==> config.mk <==
export PLATFORM = ihp-sg13g2
export DESIGN_NAME = mem_stage
export DESIGN_NICKNAME = d
export VERILOG_FILES = /design/src/rtl/mem_stage_pkg.sv /design/src/rtl/mem_align.sv /design/src/rtl/mem_stage.sv
export SDC_FILE = /design/constraint.sdc
export NUM_CORES = 1
export LEC_CHECK = 0
export ABC_AREA = 1
export BUFFER_PORTS_ARGS = -buffer_cell sg13g2_buf_2
export CAP_MARGIN = 15
export CORE_MARGIN = 25
export CORE_UTILIZATION = 30
export DETAILED_ROUTE_END_ITERATION = 10
export PLACE_DENSITY = 0.62
export SYNTH_ARGS = -nofsm -noshare
export SYNTH_HDL_FRONTEND = slang
export SYNTH_SLANG_ARGS = --single-unit
==> constraint.sdc <==
create_clock -name clk -period 8.4 [get_ports clk]
set_input_delay 1.26 -clock clk [delete_from_list [all_inputs] [get_ports clk]]
set_output_delay 1.26 -clock clk [all_outputs]
set_load 0.02 [all_outputs]
==> src/rtl/mem_stage_pkg.sv <==
// Shared definitions for the memory stage: bus widths, the execute-stage
// `through` field layout, access-size encodings and FSM state encoding.
package mem_stage_pkg;

  localparam int EXE_BUS_W = 80;
  localparam int WB_BUS_W  = 38;

  typedef enum logic [1:0] {
    SZ_BYTE     = 2'b00,
    SZ_HALF     = 2'b01,
    SZ_WORD     = 2'b10,
    SZ_WORD_ALT = 2'b11
  } size_e;

  // Bit layout of through[15:0], MSB first.
  typedef struct packed {
    logic       mem_read;
    logic       mem_write;
    size_e      size;
    logic       signed_load;
    logic       reg_write;
    logic [4:0] dest;
    logic [4:0] rsvd;
  } through_t;

  typedef enum logic {
    S_IDLE = 1'b0,
    S_WAIT = 1'b1
  } state_e;

endpackage

==> src/rtl/mem_align.sv <==
// Combinational lane logic: store byte enables and data replication,
// misalignment detection, and load lane extraction with extension.
module mem_align
  import mem_stage_pkg::*;
(
  input  size_e       st_size,
  input  logic [1:0]  st_addr,
  input  logic [31:0] st_data,
  output logic [3:0]  st_be,
  output logic [31:0] st_wdata,
  output logic        misaligned,
  input  size_e       ld_size,
  input  logic [1:0]  ld_addr,
  input  logic        ld_signed,
  input  logic [31:0] ld_rdata,
  output logic [31:0] ld_data
);

  logic [31:0] ld_shifted;

  always_comb begin
    // NOTE: every output gets a default first so no path leaves a latch.
    st_be      = 4'b1111;
    st_wdata   = st_data;
    misaligned = 1'b0;
    unique case (st_size)
      SZ_BYTE: begin
        st_be    = 4'b0001 << st_addr;
        st_wdata = {4{st_data[7:0]}};
      end
      SZ_HALF: begin
        st_be      = 4'b0011 << st_addr;
        st_wdata   = {2{st_data[15:0]}};
        misaligned = st_addr[0];
      end
      default: misaligned = |st_addr;
    endcase
  end

  // Bring the addressed lane down to bit 0 before extending.
  assign ld_shifted = ld_rdata >> {ld_addr, 3'b000};

  always_comb begin
    ld_data = ld_shifted;
    unique case (ld_size)
      SZ_BYTE: ld_data = {{24{ld_signed & ld_shifted[7]}}, ld_shifted[7:0]};
      SZ_HALF: ld_data = {{16{ld_signed & ld_shifted[15]}}, ld_shifted[15:0]};
      default: ld_data = ld_shifted;
    endcase
  end

endmodule

==> src/rtl/mem_stage.sv <==
// Memory pipeline stage: issues loads/stores over a req/ack port, stalls
// upstream while an access is outstanding and emits a registered WB bus.
module mem_stage
  import mem_stage_pkg::*;
#(
  parameter int unsigned TIMEOUT = 255
) (
  input  logic                 clk,
  input  logic                 rst,
  input  logic [EXE_BUS_W-1:0] EXE_MEM_BUS,
  input  logic                 in_valid,
  output logic                 in_ready,
  output logic                 dmem_req,
  output logic                 dmem_we,
  output logic [29:0]          dmem_addr,
  output logic [3:0]           dmem_be,
  output logic [31:0]          dmem_wdata,
  input  logic [31:0]          dmem_rdata,
  input  logic                 dmem_ack,
  output logic [WB_BUS_W-1:0]  MEM_WB_BUS,
  output logic                 out_valid,
  output logic                 addr_err,
  output logic                 bus_err
);

  localparam int CW = (TIMEOUT < 2) ? 1 : $clog2(TIMEOUT + 1);

  through_t    th;
  logic [31:0] alu_data;
  logic [31:0] out_data;
  logic        fire;
  logic        is_mem;
  logic        unused_rsvd;

  state_e      state;
  logic [CW-1:0] cnt;
  logic        timeout_hit;
  size_e       ld_size_q;
  logic [1:0]  ld_addr_q;
  logic        ld_signed_q;
  logic        reg_write_q;
  logic [4:0]  dest_q;

  logic [3:0]  st_be;
  logic [31:0] st_wdata;
  logic        misaligned;
  logic [31:0] ld_data;

  assign th          = through_t'(EXE_MEM_BUS[79:64]);
  assign alu_data    = EXE_MEM_BUS[63:32];
  assign out_data    = EXE_MEM_BUS[31:0];
  assign unused_rsvd = ^th.rsvd;

  assign in_ready    = (state == S_IDLE);
  assign fire        = in_valid && in_ready;
  assign is_mem      = th.mem_read || th.mem_write;
  // Ack has priority over this, so an ack on the last allowed cycle completes normally.
  assign timeout_hit = (TIMEOUT != 0) && ((32'(cnt) + 32'd1) == TIMEOUT);

  mem_align u_align (
    .st_size    (th.size),
    .st_addr    (alu_data[1:0]),
    .st_data    (out_data),
    .st_be      (st_be),
    .st_wdata   (st_wdata),
    .misaligned (misaligned),
    .ld_size    (ld_size_q),
    .ld_addr    (ld_addr_q),
    .ld_signed  (ld_signed_q),
    .ld_rdata   (dmem_rdata),
    .ld_data    (ld_data)
  );

  // NOTE: sequential state uses non-blocking assignments only, so every
  // register samples the pre-edge values regardless of statement order.
  always_ff @(posedge clk or posedge rst) begin
    if (rst) begin
      state       <= S_IDLE;
      cnt         <= '0;
      dmem_req    <= 1'b0;
      dmem_we     <= 1'b0;
      dmem_addr   <= '0;
      dmem_be     <= '0;
      dmem_wdata  <= '0;
      MEM_WB_BUS  <= '0;
      out_valid   <= 1'b0;
      addr_err    <= 1'b0;
      bus_err     <= 1'b0;
      ld_size_q   <= SZ_BYTE;
      ld_addr_q   <= '0;
      ld_signed_q <= 1'b0;
      reg_write_q <= 1'b0;
      dest_q      <= '0;
    end else begin
      out_valid <= 1'b0;
      addr_err  <= 1'b0;
      bus_err   <= 1'b0;
      unique case (state)
        S_IDLE: begin
          if (fire) begin
            if (is_mem && misaligned) begin
              out_valid  <= 1'b1;
              addr_err   <= 1'b1;
              MEM_WB_BUS <= {1'b0, th.dest, 32'h0};
            end else if (is_mem) begin
              // A read+write op is a store; byte enables are only driven for stores.
              dmem_req    <= 1'b1;
              dmem_we     <= th.mem_write;
              dmem_addr   <= alu_data[31:2];
              dmem_be     <= th.mem_write ? st_be : 4'b0000;
              dmem_wdata  <= st_wdata;
              ld_size_q   <= th.size;
              ld_addr_q   <= alu_data[1:0];
              ld_signed_q <= th.signed_load;
              reg_write_q <= th.reg_write;
              dest_q      <= th.dest;
              cnt         <= '0;
              state       <= S_WAIT;
            end else begin
              out_valid  <= 1'b1;
              MEM_WB_BUS <= {th.reg_write, th.dest, out_data};
            end
          end
        end
        S_WAIT: begin
          if (dmem_ack) begin
            dmem_req   <= 1'b0;
            out_valid  <= 1'b1;
            MEM_WB_BUS <= dmem_we ? {1'b0, dest_q, 32'h0}
                                  : {reg_write_q, dest_q, ld_data};
            cnt        <= '0;
            state      <= S_IDLE;
          end else if (timeout_hit) begin
            dmem_req   <= 1'b0;
            out_valid  <= 1'b1;
            bus_err    <= 1'b1;
            MEM_WB_BUS <= {1'b0, dest_q, 32'h0};
            cnt        <= '0;
            state      <= S_IDLE;
          end else begin
            cnt <= cnt + 1'b1;
          end
        end
        default: state <= S_IDLE;
      endcase
    end
  end

endmodule

==> reports/qor.log, run 1 <==
qor: run_status.run_status complete, but fails checks
qor: run_status.violated_checks max-fanout violations
qor: timing.final-max-slew-violation-count 0
qor: power_and_ir_drop.switching_share 0.243
qor: place.dp_hpwl 29400 um
qor: synthesis.synth.net_count 903
qor: timing.final-setup-viol-count 0
qor: cells_and_area.mostFrequentLayoutCells sg13g2_nand2_1 (287), sg13g2_buf_2 (220), sg13g2_dfrbpq_1 (129), sg13g2_buf_1 (81), sg13g2_o21ai_1 (69)
qor: place.io_buffers 220
qor: timing.finalClockSkew 7.54 ps
qor: floorplan.placeableCoreArea 39300 um^2
qor: cells_and_area.final_net_count 1207
qor: synthesis.synth_comb_area_leader simple AND/OR/NAND/NOR gates
qor: cells_and_area.areaGrowthSynthToFinish 30.0%
qor: synthesis.dominantRegCellSynth sg13g2_dfrbpq_1
qor: drt.number_of_drc_violations_after_detailed_routing 0
qor: critical_path.critical_path_arrival 2860 ps
qor: cells_and_area.most_common_library_cell_in_the_layout_ignoring_fill_and_taps sg13g2_nand2_1
qor: floorplan.n_tap_cell 0
qor: power_and_ir_drop.share_clk_of_total_power 0.341
qor: synthesis.synth_compound_area_frac 0.102
qor: global_routing.grt_pass1_wl 50500 um
qor: clocking.clk_latency_worst_skew_pair 370 ps
qor: synthesis.synth_xor_xnor_area_share 0.00719
qor: hold_path.hold_end dmem_req$_DFFE_PP0P_
qor: drt.via_count 6139
qor: synthesis.ys_seq_area_frac 0.522
qor: critical_path.critical_path_peak_fanout 8
qor: floorplan.die_y 251 um
qor: timing.rsz0062_at_grt false
qor: timing.timing_worst_slew_pin_value 531 ps
qor: clocking.tritoncts.num_buffers 49
qor: clocking.clock_path_buffers 3
qor: floorplan.dieArea 63000 um^2
qor: power_and_ir_drop.ir_worst_vdd 2.51 mV
qor: clocking.clock_sinks 129
qor: critical_path.rr_startpoint state$_DFF_PP0_
qor: cells_and_area.final.fill_count 2483
qor: global_routing.grt.overflow.total 0
qor: power_and_ir_drop.switchingPower 0.570 mW
qor: clocking.cts-resized-gates 0
qor: drt.final_antenna_net_count 0
qor: critical_path.startpoint_type primary input
qor: cells_and_area.layout-drive-gt1-share 0.252
qor: clocking.htree_num_levels 5
qor: critical_path.regToRegEndpoint MEM_WB_BUS[11]$_DFFE_PP0P_
qor: timing.setup-tns-final 0 ps
qor: drt.detail_route.first_pass.iterations 4
qor: drt.vias_per_cell 5.63
qor: drt.initialDrtViolationCount 338
qor: timing.period_share 0.311
qor: hold_path.worstHoldPathCells 2
qor: floorplan.floorplan.initialDensity 0.308
qor: synthesis.yosysWarningCount 1
qor: power_and_ir_drop.power.combinational.fraction 0.202
qor: timing.max_clock_freq 383 MHz
qor: clocking.cts_tree done
qor: power_and_ir_drop.report.power.total 2.35 mW
qor: clocking.clock_pin_slew_on_the_worst_setup_and_hold_paths 20 ps
qor: critical_path.critPathCaptureType flip-flop
qor: clocking.cts_hold_buffers 0
qor: critical_path.r2r_slack 6630 ps
qor: global_routing.first_global_vias 6540
qor: power_and_ir_drop.cellLeakagePower 1580 nW
qor: power_and_ir_drop.sequentialPowerShare 0.458
qor: hold_path.worst_hold_startpoint dmem_req$_DFFE_PP0P_
qor: timing.timing_hold_violations_final 0
qor: hold_path.min_path_type reg -> reg
qor: timing.drv_fanout 1
qor: clocking.root_buffer sg13g2_buf_8
qor: synthesis.synth_seq_cells 129
qor: synthesis.synth.avg_cell_area 15.4 um^2
qor: drt.routed_wire_length_per_instance 32.5 um
qor: synthesis.synthesis.area 12100 um^2
qor: clocking.postCtsSetupBuffers 0
qor: floorplan.die_x 251 um
qor: global_routing.grt_start_max_net_pins 17
qor: critical_path.cp.required 8650 ps
qor: flow_run.cap_viol_max_count 0
qor: cells_and_area.antenna-diode-count 0
qor: synthesis.syn_inst 787
qor: critical_path.worst-setup-path-type in -> reg
qor: power_and_ir_drop.pwr_cell_area 149 nW/um^2
qor: global_routing.track_usage 0.0743
qor: place.finalWeightedCongestion 0.554
qor: timing.period_needed 2610 ps
qor: power_and_ir_drop.power_report.internal_total 1.77 mW
qor: global_routing.antenna_found_initial 0
qor: timing.slew_headroom 0.788
qor: synthesis.simple_gate_fraction_of_synth_area 0.241
qor: critical_path.timing.reg2reg.worst_path_depth 8
qor: floorplan.ports 226
qor: synthesis.netlist-cell-type-count 25
qor: synthesis.synthMuxAreaShare 0.0689
qor: drt.route.final.wire_length 35400 um
qor: floorplan.floorplan.rows 52
-- worst max path at each step --
| stage | slack [ps] | start | endpoint |
|---|---|---|---|
| 3_5_place_dp | 5380 | EXE_MEM_BUS[76] | dmem_addr[29]$_DFFE_PP0P_ |
| 6_report | 5790 | EXE_MEM_BUS[76] | dmem_addr[29]$_DFFE_PP0P_ |
| 2_1_floorplan | 4730 | rst | MEM_WB_BUS[0]$_DFFE_PP0P_ |
| 5_1_grt | 5640 | EXE_MEM_BUS[76] | dmem_addr[0]$_DFFE_PP0P_ |
| 3_3_place_gp | 5410 | EXE_MEM_BUS[76] | dmem_addr[29]$_DFFE_PP0P_ |
| 4_1_cts | 5760 | EXE_MEM_BUS[76] | dmem_addr[1]$_DFFE_PP0P_ |
-- per-layer routing --
layer   vias to the layer above  routed length [um]  global-route usage
Metal5                        -                   0                   0
Metal4                        0                1050                   0
Metal3                       91               14500               0.111
Metal2                     2793               19900               0.195
Metal1                     3255                   -                   -
-- sequential cells by signal, indices dropped and copies added (netlist names) --
name         flops
reg_write_q      1
out_valid        1
dmem_we          1
dest_q           5
ld_signed_q      1
cnt              8
dmem_wdata      32
addr_err         1
MEM_WB_BUS      38
dmem_addr       30
dmem_be          4
state            1
ld_addr_q        2
bus_err          1
ld_size_q        2
dmem_req         1
-- per-stage QoR --
| stage | hold slack [ps] | instance area, um^2 | std cells | setup slack (ps) | util |
|---|---|---|---|---|---|
| CTS | 287 | 15700 | 1090 | 5760 | 0.400 |
| global placement | 278 | 14200 | 1040 | 5410 | 0.362 |
| detailed placement | 280 | 14200 | 1040 | 5380 | 0.362 |
| floorplan | 268 | 12100 | 787 | 4730 | - |
| finish | 284 | 15700 | 1090 | 5790 | 0.400 |
| global route | 292 | 15700 | 1090 | 5640 | 0.400 |
-- critical path, stage by stage --
cell	delay (ps)
sg13g2_buf_2	100
sg13g2_a21oi_1	80
sg13g2_nor2_1	110
sg13g2_nor2b_1	80
sg13g2_nand2_1	150
sg13g2_buf_1	190
sg13g2_buf_1	180
sg13g2_buf_1	230
sg13g2_buf_1	270
sg13g2_mux2_1	210
-- cell type report --
type	count	area [um^2]	area share
Inverter	46	250	0.0159
Sequential cell	129	6320	0.402
Multi-Input combinational cell	564	5070	0.322
Timing Repair Buffer	301	2580	0.164
Clock buffer	49	1500	0.0956
Clock inverter	1	5.44	0.000346
-- cell usage after synthesis (2+ instances only) --
| cell | count | area share |
|---|---|---|
| sg13g2_buf_1 | 26 | 0.016 |
| sg13g2_nand2b_1 | 24 | 0.018 |
| sg13g2_a21o_1 | 5 | 0.0052 |
| sg13g2_nand3_1 | 33 | 0.025 |
| sg13g2_nand2_2 | 2 | 0.0018 |
| sg13g2_xor2_1 | 2 | 0.0024 |
| sg13g2_nor2_2 | 2 | 0.0018 |
| sg13g2_inv_1 | 46 | 0.021 |
| sg13g2_nor2_1 | 28 | 0.017 |
| sg13g2_xnor2_1 | 4 | 0.0048 |
| sg13g2_buf_8 | 5 | 0.0097 |
| sg13g2_nor2b_1 | 4 | 0.0030 |
| sg13g2_mux2_1 | 46 | 0.069 |
| sg13g2_o21ai_1 | 69 | 0.052 |
| sg13g2_buf_2 | 16 | 0.012 |
| sg13g2_a221oi_1 | 4 | 0.0048 |
| sg13g2_dfrbpq_1 | 129 | 0.52 |
| sg13g2_a21oi_1 | 41 | 0.031 |
| sg13g2_a22oi_1 | 9 | 0.0081 |
| sg13g2_nand2_1 | 287 | 0.17 |
-- kinds of logic after synthesis --
family / after synthesis
AOI/OAI and AO/OA: 129
xor gates and xnor gates: 6
buffers and inverters: 94
DFF: 129
muxes: 46
and+or+nand+nor: 383
-- power groups by stage --
stage | sequential [mW] | clock [mW] | combinational (mW)
finish | 1.07 | 0.800 | 0.473
global route | 1.09 | 0.840 | 0.523
global placement | 1.08 | 0 | 0.476
detailed placement | 1.08 | 0 | 0.479
CTS | 1.08 | 0.806 | 0.482
floorplan | 1.15 | 0 | 0.207
No activity file was read; power rests on OpenSTA's default activity.
==> inputs of run 2 (changes only) <==
- PLACE_DENSITY: 0.62 -> 0.64
- clock period: 8.4 -> 2.4 ns (I/O delays scaled with it)
==> run 2 against run 1 <==
  * Power grew to 3.5 times the previous value
  * The flow still finishes with violations (max-fanout violations)
  * Worst setup slack worse by 5100 ps
  * Final cell count is 0.92% higher
  * Sequential power grew to 3.5 times the previous value
  * Flip-flop and latch count stayed put
  * Critical path depth is 1 higher
  * Utilization is 0.21 points higher
  * Critical path type is now reg -> reg
  * Clock skew is 1.7 ps lower
  * Clock power grew to 3.5 times the previous value
  * Global-route usage is 0.13 points lower
==> reports/qor.log, run 2 (synthesis results as in run 1) <==
qor: place.finalWeightedCongestion 0.549
qor: drt.number_of_drc_violations_after_detailed_routing 0
qor: timing.rsz0062_at_grt false
qor: cells_and_area.layout-drive-gt1-share 0.255
qor: timing.timing_hold_violations_final 0
qor: critical_path.critical_path_arrival 2000 ps
qor: floorplan.die_y 251 um
qor: run_status.run_status complete, but fails checks
qor: critical_path.timing.reg2reg.worst_path_depth 11
qor: critical_path.worst-setup-path-type reg -> reg
qor: cells_and_area.reg_top3 MEM_WB_BUS (38), dmem_wdata (32), dmem_addr (30)
qor: timing.drv_fanout 1
qor: clocking.cts_hold_buffers 0
qor: run_status.violated_checks max-fanout violations
qor: timing.setup-tns-final 0 ps
qor: critical_path.rr_startpoint cnt[0]$_DFFE_PP0P_
qor: hold_path.worst_hold_startpoint EXE_MEM_BUS[23]
qor: clocking.postCtsSetupBuffers 0
qor: global_routing.gr-usage-metal4 0.00125
qor: floorplan.floorplan.rows 52
qor: critical_path.crit_start cnt[0]$_DFFE_PP0P_
qor: critical_path.cp.required 2650 ps
qor: drt.vias_per_cell 5.70
qor: place.io_buffers 220
qor: global_routing.first_global_vias 6504
qor: floorplan.die_x 251 um
qor: floorplan.ports 226
qor: clocking.tritoncts.num_buffers 49
qor: global_routing.grt.overflow.total 0
qor: floorplan.floorplan.initialDensity 0.308
qor: timing.final-setup-viol-count 0
qor: global_routing.grt_pass1_wl 49800 um
qor: global_routing.track_usage 0.0731
qor: drt.initialDrtViolationCount 381
qor: drt.routed_wire_length_per_instance 32.1 um
qor: timing.slew_headroom 0.899
qor: timing.timing_worst_slew_pin_value 254 ps
qor: drt.via_count 6266
qor: global_routing.grtUsagemetal2 0.192
qor: power_and_ir_drop.ir_worst_vdd 11.1 mV
qor: clocking.root_buffer sg13g2_buf_8
qor: floorplan.n_tap_cell 0
qor: floorplan.placeableCoreArea 39300 um^2
qor: place.pre_cts_ws 630 ps
qor: hold_path.min_path_type in -> reg
qor: timing.period_share 0.730
qor: hold_path.hold_end dmem_wdata[23]$_DFFE_PP0P_
qor: timing.finalClockSkew 5.85 ps
qor: drt.final_antenna_net_count 0
qor: clocking.clock_pin_slew_on_the_worst_setup_and_hold_paths 20 ps
qor: clocking.cts-resized-gates 0
qor: cells_and_area.layout.cells.non_filler 1100
qor: critical_path.startpoint_type flip-flop
qor: clocking.cts_tree done
qor: critical_path.critical_path_peak_fanout 8
qor: critical_path.regToRegEndpoint MEM_WB_BUS[0]$_DFFE_PP0P_
qor: drt.route.final.wire_length 35300 um
qor: cells_and_area.final_net_count 1217
qor: global_routing.grtUsagemetal3 0.108
qor: timing.worst_slack 648 ps
qor: cells_and_area.mostFrequentLayoutCells sg13g2_nand2_1 (287), sg13g2_buf_2 (225), sg13g2_dfrbpq_1 (129), sg13g2_buf_1 (86), sg13g2_o21ai_1 (69)
qor: hold_path.worstHoldPathCells 3
qor: critical_path.r2r_slack 650 ps
qor: cells_and_area.finish.utilization 0.402
qor: place.dp.cells 1050
qor: flow_run.cap_viol_max_count 0
qor: global_routing.busiest_layer Metal2
qor: timing.final-max-slew-violation-count 0
qor: clocking.htree_num_levels 5
qor: clocking.clock_path_buffers 3
qor: global_routing.grt_start_max_net_pins 17
qor: cells_and_area.top_register MEM_WB_BUS
qor: cells_and_area.number_of_flip_flops_in_the_largest_register 38
qor: cells_and_area.most_common_library_cell_in_the_layout_ignoring_fill_and_taps sg13g2_nand2_1
qor: global_routing.antenna_found_initial 0
qor: cells_and_area.antenna-diode-count 0
qor: place.dp_hpwl 29300 um
qor: drt.detail_route.first_pass.iterations 4
qor: floorplan.dieArea 63000 um^2
qor: power_and_ir_drop.pwr_cell_area 519 nW/um^2
qor: timing.max_clock_freq 571 MHz
qor: clocking.clk_latency_worst_skew_pair 370 ps
qor: critical_path.critPathCaptureType flip-flop
qor: power_and_ir_drop.cellLeakagePower 1570 nW
qor: cells_and_area.final.fill_count 2509
qor: timing.period_needed 1750 ps
qor: cells_and_area.areaGrowthSynthToFinish 30.6%
qor: clocking.clock_sinks 129
[run 2: changes by cell type in the layout (fill, tap and decap cells not counted)]
cell          change
sg13g2_buf_1      +5
sg13g2_buf_2      +5
sg13g2_inv_1      -1
sg13g2_inv_2      +1
[run 2: per-stage QoR]
stage	power, mW	area, um^2	hold slack (ps)
finish	8.21	15800	184
global route	8.57	15800	142
CTS	8.28	15800	157
detailed placement	5.46	14300	280
global placement	5.45	14300	278
floorplan	4.74	12100	268
[run 2: how the worst max path moves through the flow]
stage,to,slack (ps),cells past startpoint
2_1_floorplan,MEM_WB_BUS[0]$_DFFE_PP0P_,700,1
3_3_place_gp,MEM_WB_BUS[0]$_DFFE_PP0P_,660,11
3_5_place_dp,MEM_WB_BUS[5]$_DFFE_PP0P_,630,11
4_1_cts,MEM_WB_BUS[0]$_DFFE_PP0P_,630,11
5_1_grt,MEM_WB_BUS[1]$_DFFE_PP0P_,430,11
6_report,MEM_WB_BUS[0]$_DFFE_PP0P_,650,11
[run 2: worst max-delay path, cell delays in order (launching register included)]
cell,delay [ps]
sg13g2_dfrbpq_1,240
sg13g2_nand3_1,210
sg13g2_nor2_2,150
sg13g2_nand3_1,130
sg13g2_nand2_1,70
sg13g2_nand2_2,80
sg13g2_nand2_2,90
sg13g2_nand2b_2,150
sg13g2_buf_1,210
sg13g2_buf_1,200
sg13g2_nand2_1,60
sg13g2_nand2_1,50
[run 2: layout make-up]
| class | instances | area, um^2 | share of cell area |
|---|---|---|---|
| clock buffer | 49 | 1500 | 0.0951 |
| clock inverter | 1 | 5.44 | 0.000344 |
| inverter | 46 | 252 | 0.0159 |
| multi-input combinational | 564 | 5070 | 0.321 |
| sequential | 129 | 6320 | 0.399 |
| timing repair buffer | 311 | 2670 | 0.168 |
[run 2: where the power goes]
group	total [mW]	internal [mW]	switching (mW)
registers	3.76	3.58	0.175
clock network	2.79	1.97	0.820
logic	1.66	0.658	1.00
total	8.21	6.22	2.00
[run 2: layer usage]
metal,vias to the layer above,routed length (um)
Metal3,87,14600
Metal4,4,799
Metal2,2895,19900
Metal1,3280,-
Metal5,-,27
==> inputs of run 3 (changes only) <==
- clock period: 2.4 -> 1.5 ns (I/O delays scaled with it)
==> run 3 against run 2 <==
  * The run still ends with max-fanout violations unresolved
  * Cell area is 1.5% higher
  * First-iteration DRC count decreased by 15%
  * Die area unchanged
  * Power increased by 61%
==> reports/qor.log, run 3 (synthesis results as in run 1) <==
qor: cells_and_area.stdcell_area 16100 um^2
qor: clocking.clock_path_buffers 3
qor: cells_and_area.antenna-diode-count 0
qor: critical_path.crit_top_cell sg13g2_nand2_1
qor: timing.rsz0062_at_grt false
qor: global_routing.grt.overflow.total 0
qor: timing.setup-tns-final 0 ps
qor: place.pre_cts_ws 35.7 ps
qor: place.io_buffers 220
qor: drt.number_of_drc_violations_after_detailed_routing 0
qor: floorplan.n_tap_cell 0
qor: run_status.run_status complete, but fails checks
qor: timing.worst_slack 173 ps
qor: clocking.cts_tree done
qor: global_routing.track_usage 0.0745
qor: power_and_ir_drop.power_report.internal_total 10.0 mW
qor: drt.detail_route.first_pass.iterations 5
qor: cells_and_area.mostFrequentLayoutCells sg13g2_nand2_1 (287), sg13g2_buf_2 (237), sg13g2_dfrbpq_1 (128), sg13g2_buf_1 (75), sg13g2_o21ai_1 (69)
qor: clocking.clock_sinks 129
qor: critical_path.worstPathCellList nand3_1 -> nor2_2 -> nand3_1 -> nand2_1 -> nand2_2 -> a21oi_2 -> buf_8 -> buf_1 -> nand2_1 -> nand2_1
qor: timing.max_clock_freq 754 MHz
qor: cells_and_area.most_common_library_cell_in_the_layout_ignoring_fill_and_taps sg13g2_nand2_1
qor: floorplan.die_y 251 um
qor: critical_path.startpoint_type flip-flop
qor: timing.final-max-slew-violation-count 0
qor: cells_and_area.final_net_count 1230
qor: global_routing.antenna_found_initial 0
qor: clocking.postCtsSetupBuffers 0
qor: power_and_ir_drop.switching_share 0.243
qor: floorplan.ports 226
qor: hold_path.min_path_type in -> reg
qor: timing.final-setup-viol-count 0
qor: floorplan.placeableCoreArea 39300 um^2
qor: clocking.tritoncts.num_buffers 49
qor: power_and_ir_drop.sequentialPowerShare 0.456
qor: power_and_ir_drop.switchingPower 3.20 mW
qor: floorplan.floorplan.initialDensity 0.308
qor: floorplan.dieArea 63000 um^2
qor: critical_path.r2r_slack 170 ps
qor: floorplan.floorplan.rows 52
qor: critical_path.rr_startpoint cnt[2]$_DFFE_PP0P_
qor: critical_path.cp.required 1750 ps
qor: drt.routed_wire_length_per_instance 32.5 um
qor: power_and_ir_drop.share_clk_of_total_power 0.336
qor: clocking.clock_pin_slew_on_the_worst_setup_and_hold_paths 20 ps
qor: critical_path.timing.reg2reg.worst_path_depth 10
qor: critical_path.critPathCaptureType flip-flop
qor: cells_and_area.areaGrowthSynthToFinish 32.6%
qor: global_routing.grt_start_max_net_pins 17
qor: timing.finalClockSkew 5.78 ps
qor: place.finalWeightedCongestion 0.547
qor: drt.route.final.wire_length 36100 um
qor: critical_path.worst-setup-path-type reg -> reg
qor: critical_path.largest_stage_delay_on_the_critical_path 210 ps
qor: floorplan.die_x 251 um
qor: flow_run.cap_viol_max_count 0
qor: drt.vias_per_cell 5.62
qor: global_routing.grt_pass1_wl 50400 um
qor: cells_and_area.top_register MEM_WB_BUS
qor: run_status.violated_checks max-fanout violations
qor: timing.drv_fanout 1
qor: power_and_ir_drop.cellLeakagePower 1550 nW
qor: timing.slew_headroom 0.900
qor: clocking.htree_num_levels 5
qor: place.place_area 14500 um^2
qor: critical_path.critical_path_arrival 1570 ps
qor: hold_path.worst_hold_startpoint EXE_MEM_BUS[75]
qor: global_routing.first_global_vias 6431
qor: critical_path.crit_start cnt[2]$_DFFE_PP0P_
qor: drt.via_count 6259
qor: power_and_ir_drop.power.combinational.fraction 0.208
qor: timing.timing_worst_slew_pin_value 251 ps
qor: place.dp.cells 1063
qor: cells_and_area.reg_top3 MEM_WB_BUS (38), dmem_wdata (32), dmem_addr (30)
qor: clocking.clk_latency_worst_skew_pair 370 ps
qor: hold_path.worstHoldPathCells 3
qor: timing.period_share 0.884
qor: critical_path.crit_slowest_cell sg13g2_dfrbpq_1
qor: power_and_ir_drop.ir_worst_vdd 20.8 mV
qor: cells_and_area.final.fill_count 2513
qor: drt.final_antenna_net_count 0
qor: critical_path.critical_path_peak_fanout 8
qor: timing.timing_hold_violations_final 0
qor: cells_and_area.layout.cells.non_filler 1113
qor: power_and_ir_drop.pwr_cell_area 823 nW/um^2
qor: clocking.root_buffer sg13g2_buf_8
qor: cells_and_area.layout-drive-gt1-share 0.275
qor: timing.period_needed 1330 ps
qor: cells_and_area.number_of_flip_flops_in_the_largest_register 38
qor: timing.final.hold.worst_slack 41.6 ps
qor: drt.initialDrtViolationCount 323
qor: place.dp_hpwl 29900 um
-- run 3: cell types whose count changed in the layout (fill, tap and decap cells not counted), sizes merged --
cell,before,now
buf,360,373
-- run 3: what timing repair did --
| action | in CTS | in global routing |
|---|---|---|
| endpoints found under the setup margin | 0 | 19 |
| hold buffers | 0 | 0 |
| resized for setup | 0 | 3 |
-- run 3: final timing paths --
| path | to |
|---|---|
| min reg2reg | dmem_wdata[7]$_DFFE_PP0P_ |
| max | MEM_WB_BUS[22]$_DFFE_PP0P_ |
| min in group asynchronous | dmem_addr[16]$_DFFE_PP0P_ |
| max in group asynchronous | MEM_WB_BUS[14]$_DFFE_PP0P_ |
| max reg2reg | MEM_WB_BUS[22]$_DFFE_PP0P_ |
| min | ld_signed_q$_DFFE_PP0P_ |
-- run 3: power by group through the flow --
stage / combinational [mW] / sequential [mW] / clock [mW]
floorplan: 1.16 / 6.41 / 0
global placement: 2.76 / 6.03 / 0
detailed placement: 2.78 / 6.05 / 0
CTS: 2.80 / 6.03 / 4.49
global route: 3.01 / 6.09 / 4.67
finish: 2.75 / 6.02 / 4.44
-- run 3: metal layers --
layer   GRT usage  wire length [um]  vias to the layer above  share of wire
Metal5          0                14                        -        0.00039
Metal1          -                 -                     3298              -
Metal3      0.110             14700                      132           0.41
Metal2      0.192             20200                     2827           0.56
Metal4    0.00534              1210                        2          0.033
-- run 3: metrics by stage --
| step | util | total power [mW] |
|---|---|---|
| after floorplan | - | 7.57 |
| after global placement | 0.369 | 8.79 |
| after detailed placement | 0.369 | 8.83 |
| after CTS | 0.408 | 13.3 |
| after global routing | 0.408 | 13.8 |
| final | 0.408 | 13.2 |
-- run 3: critical path, delay by kind of cell (launching register included) --
family	cells	cell delay, ps
compound gates	1	120
buf+inv	2	250
flops	1	210
simple gates	7	630
-- run 3: layout make-up --
type	count	area (um^2)	share of cell area
sequential	129	6320	0.394
multi-input combinational	564	5070	0.316
timing repair buffer	324	2900	0.180
clock buffer	49	1500	0.0937
inverter	46	256	0.0159
clock inverter	1	5.44	0.000339
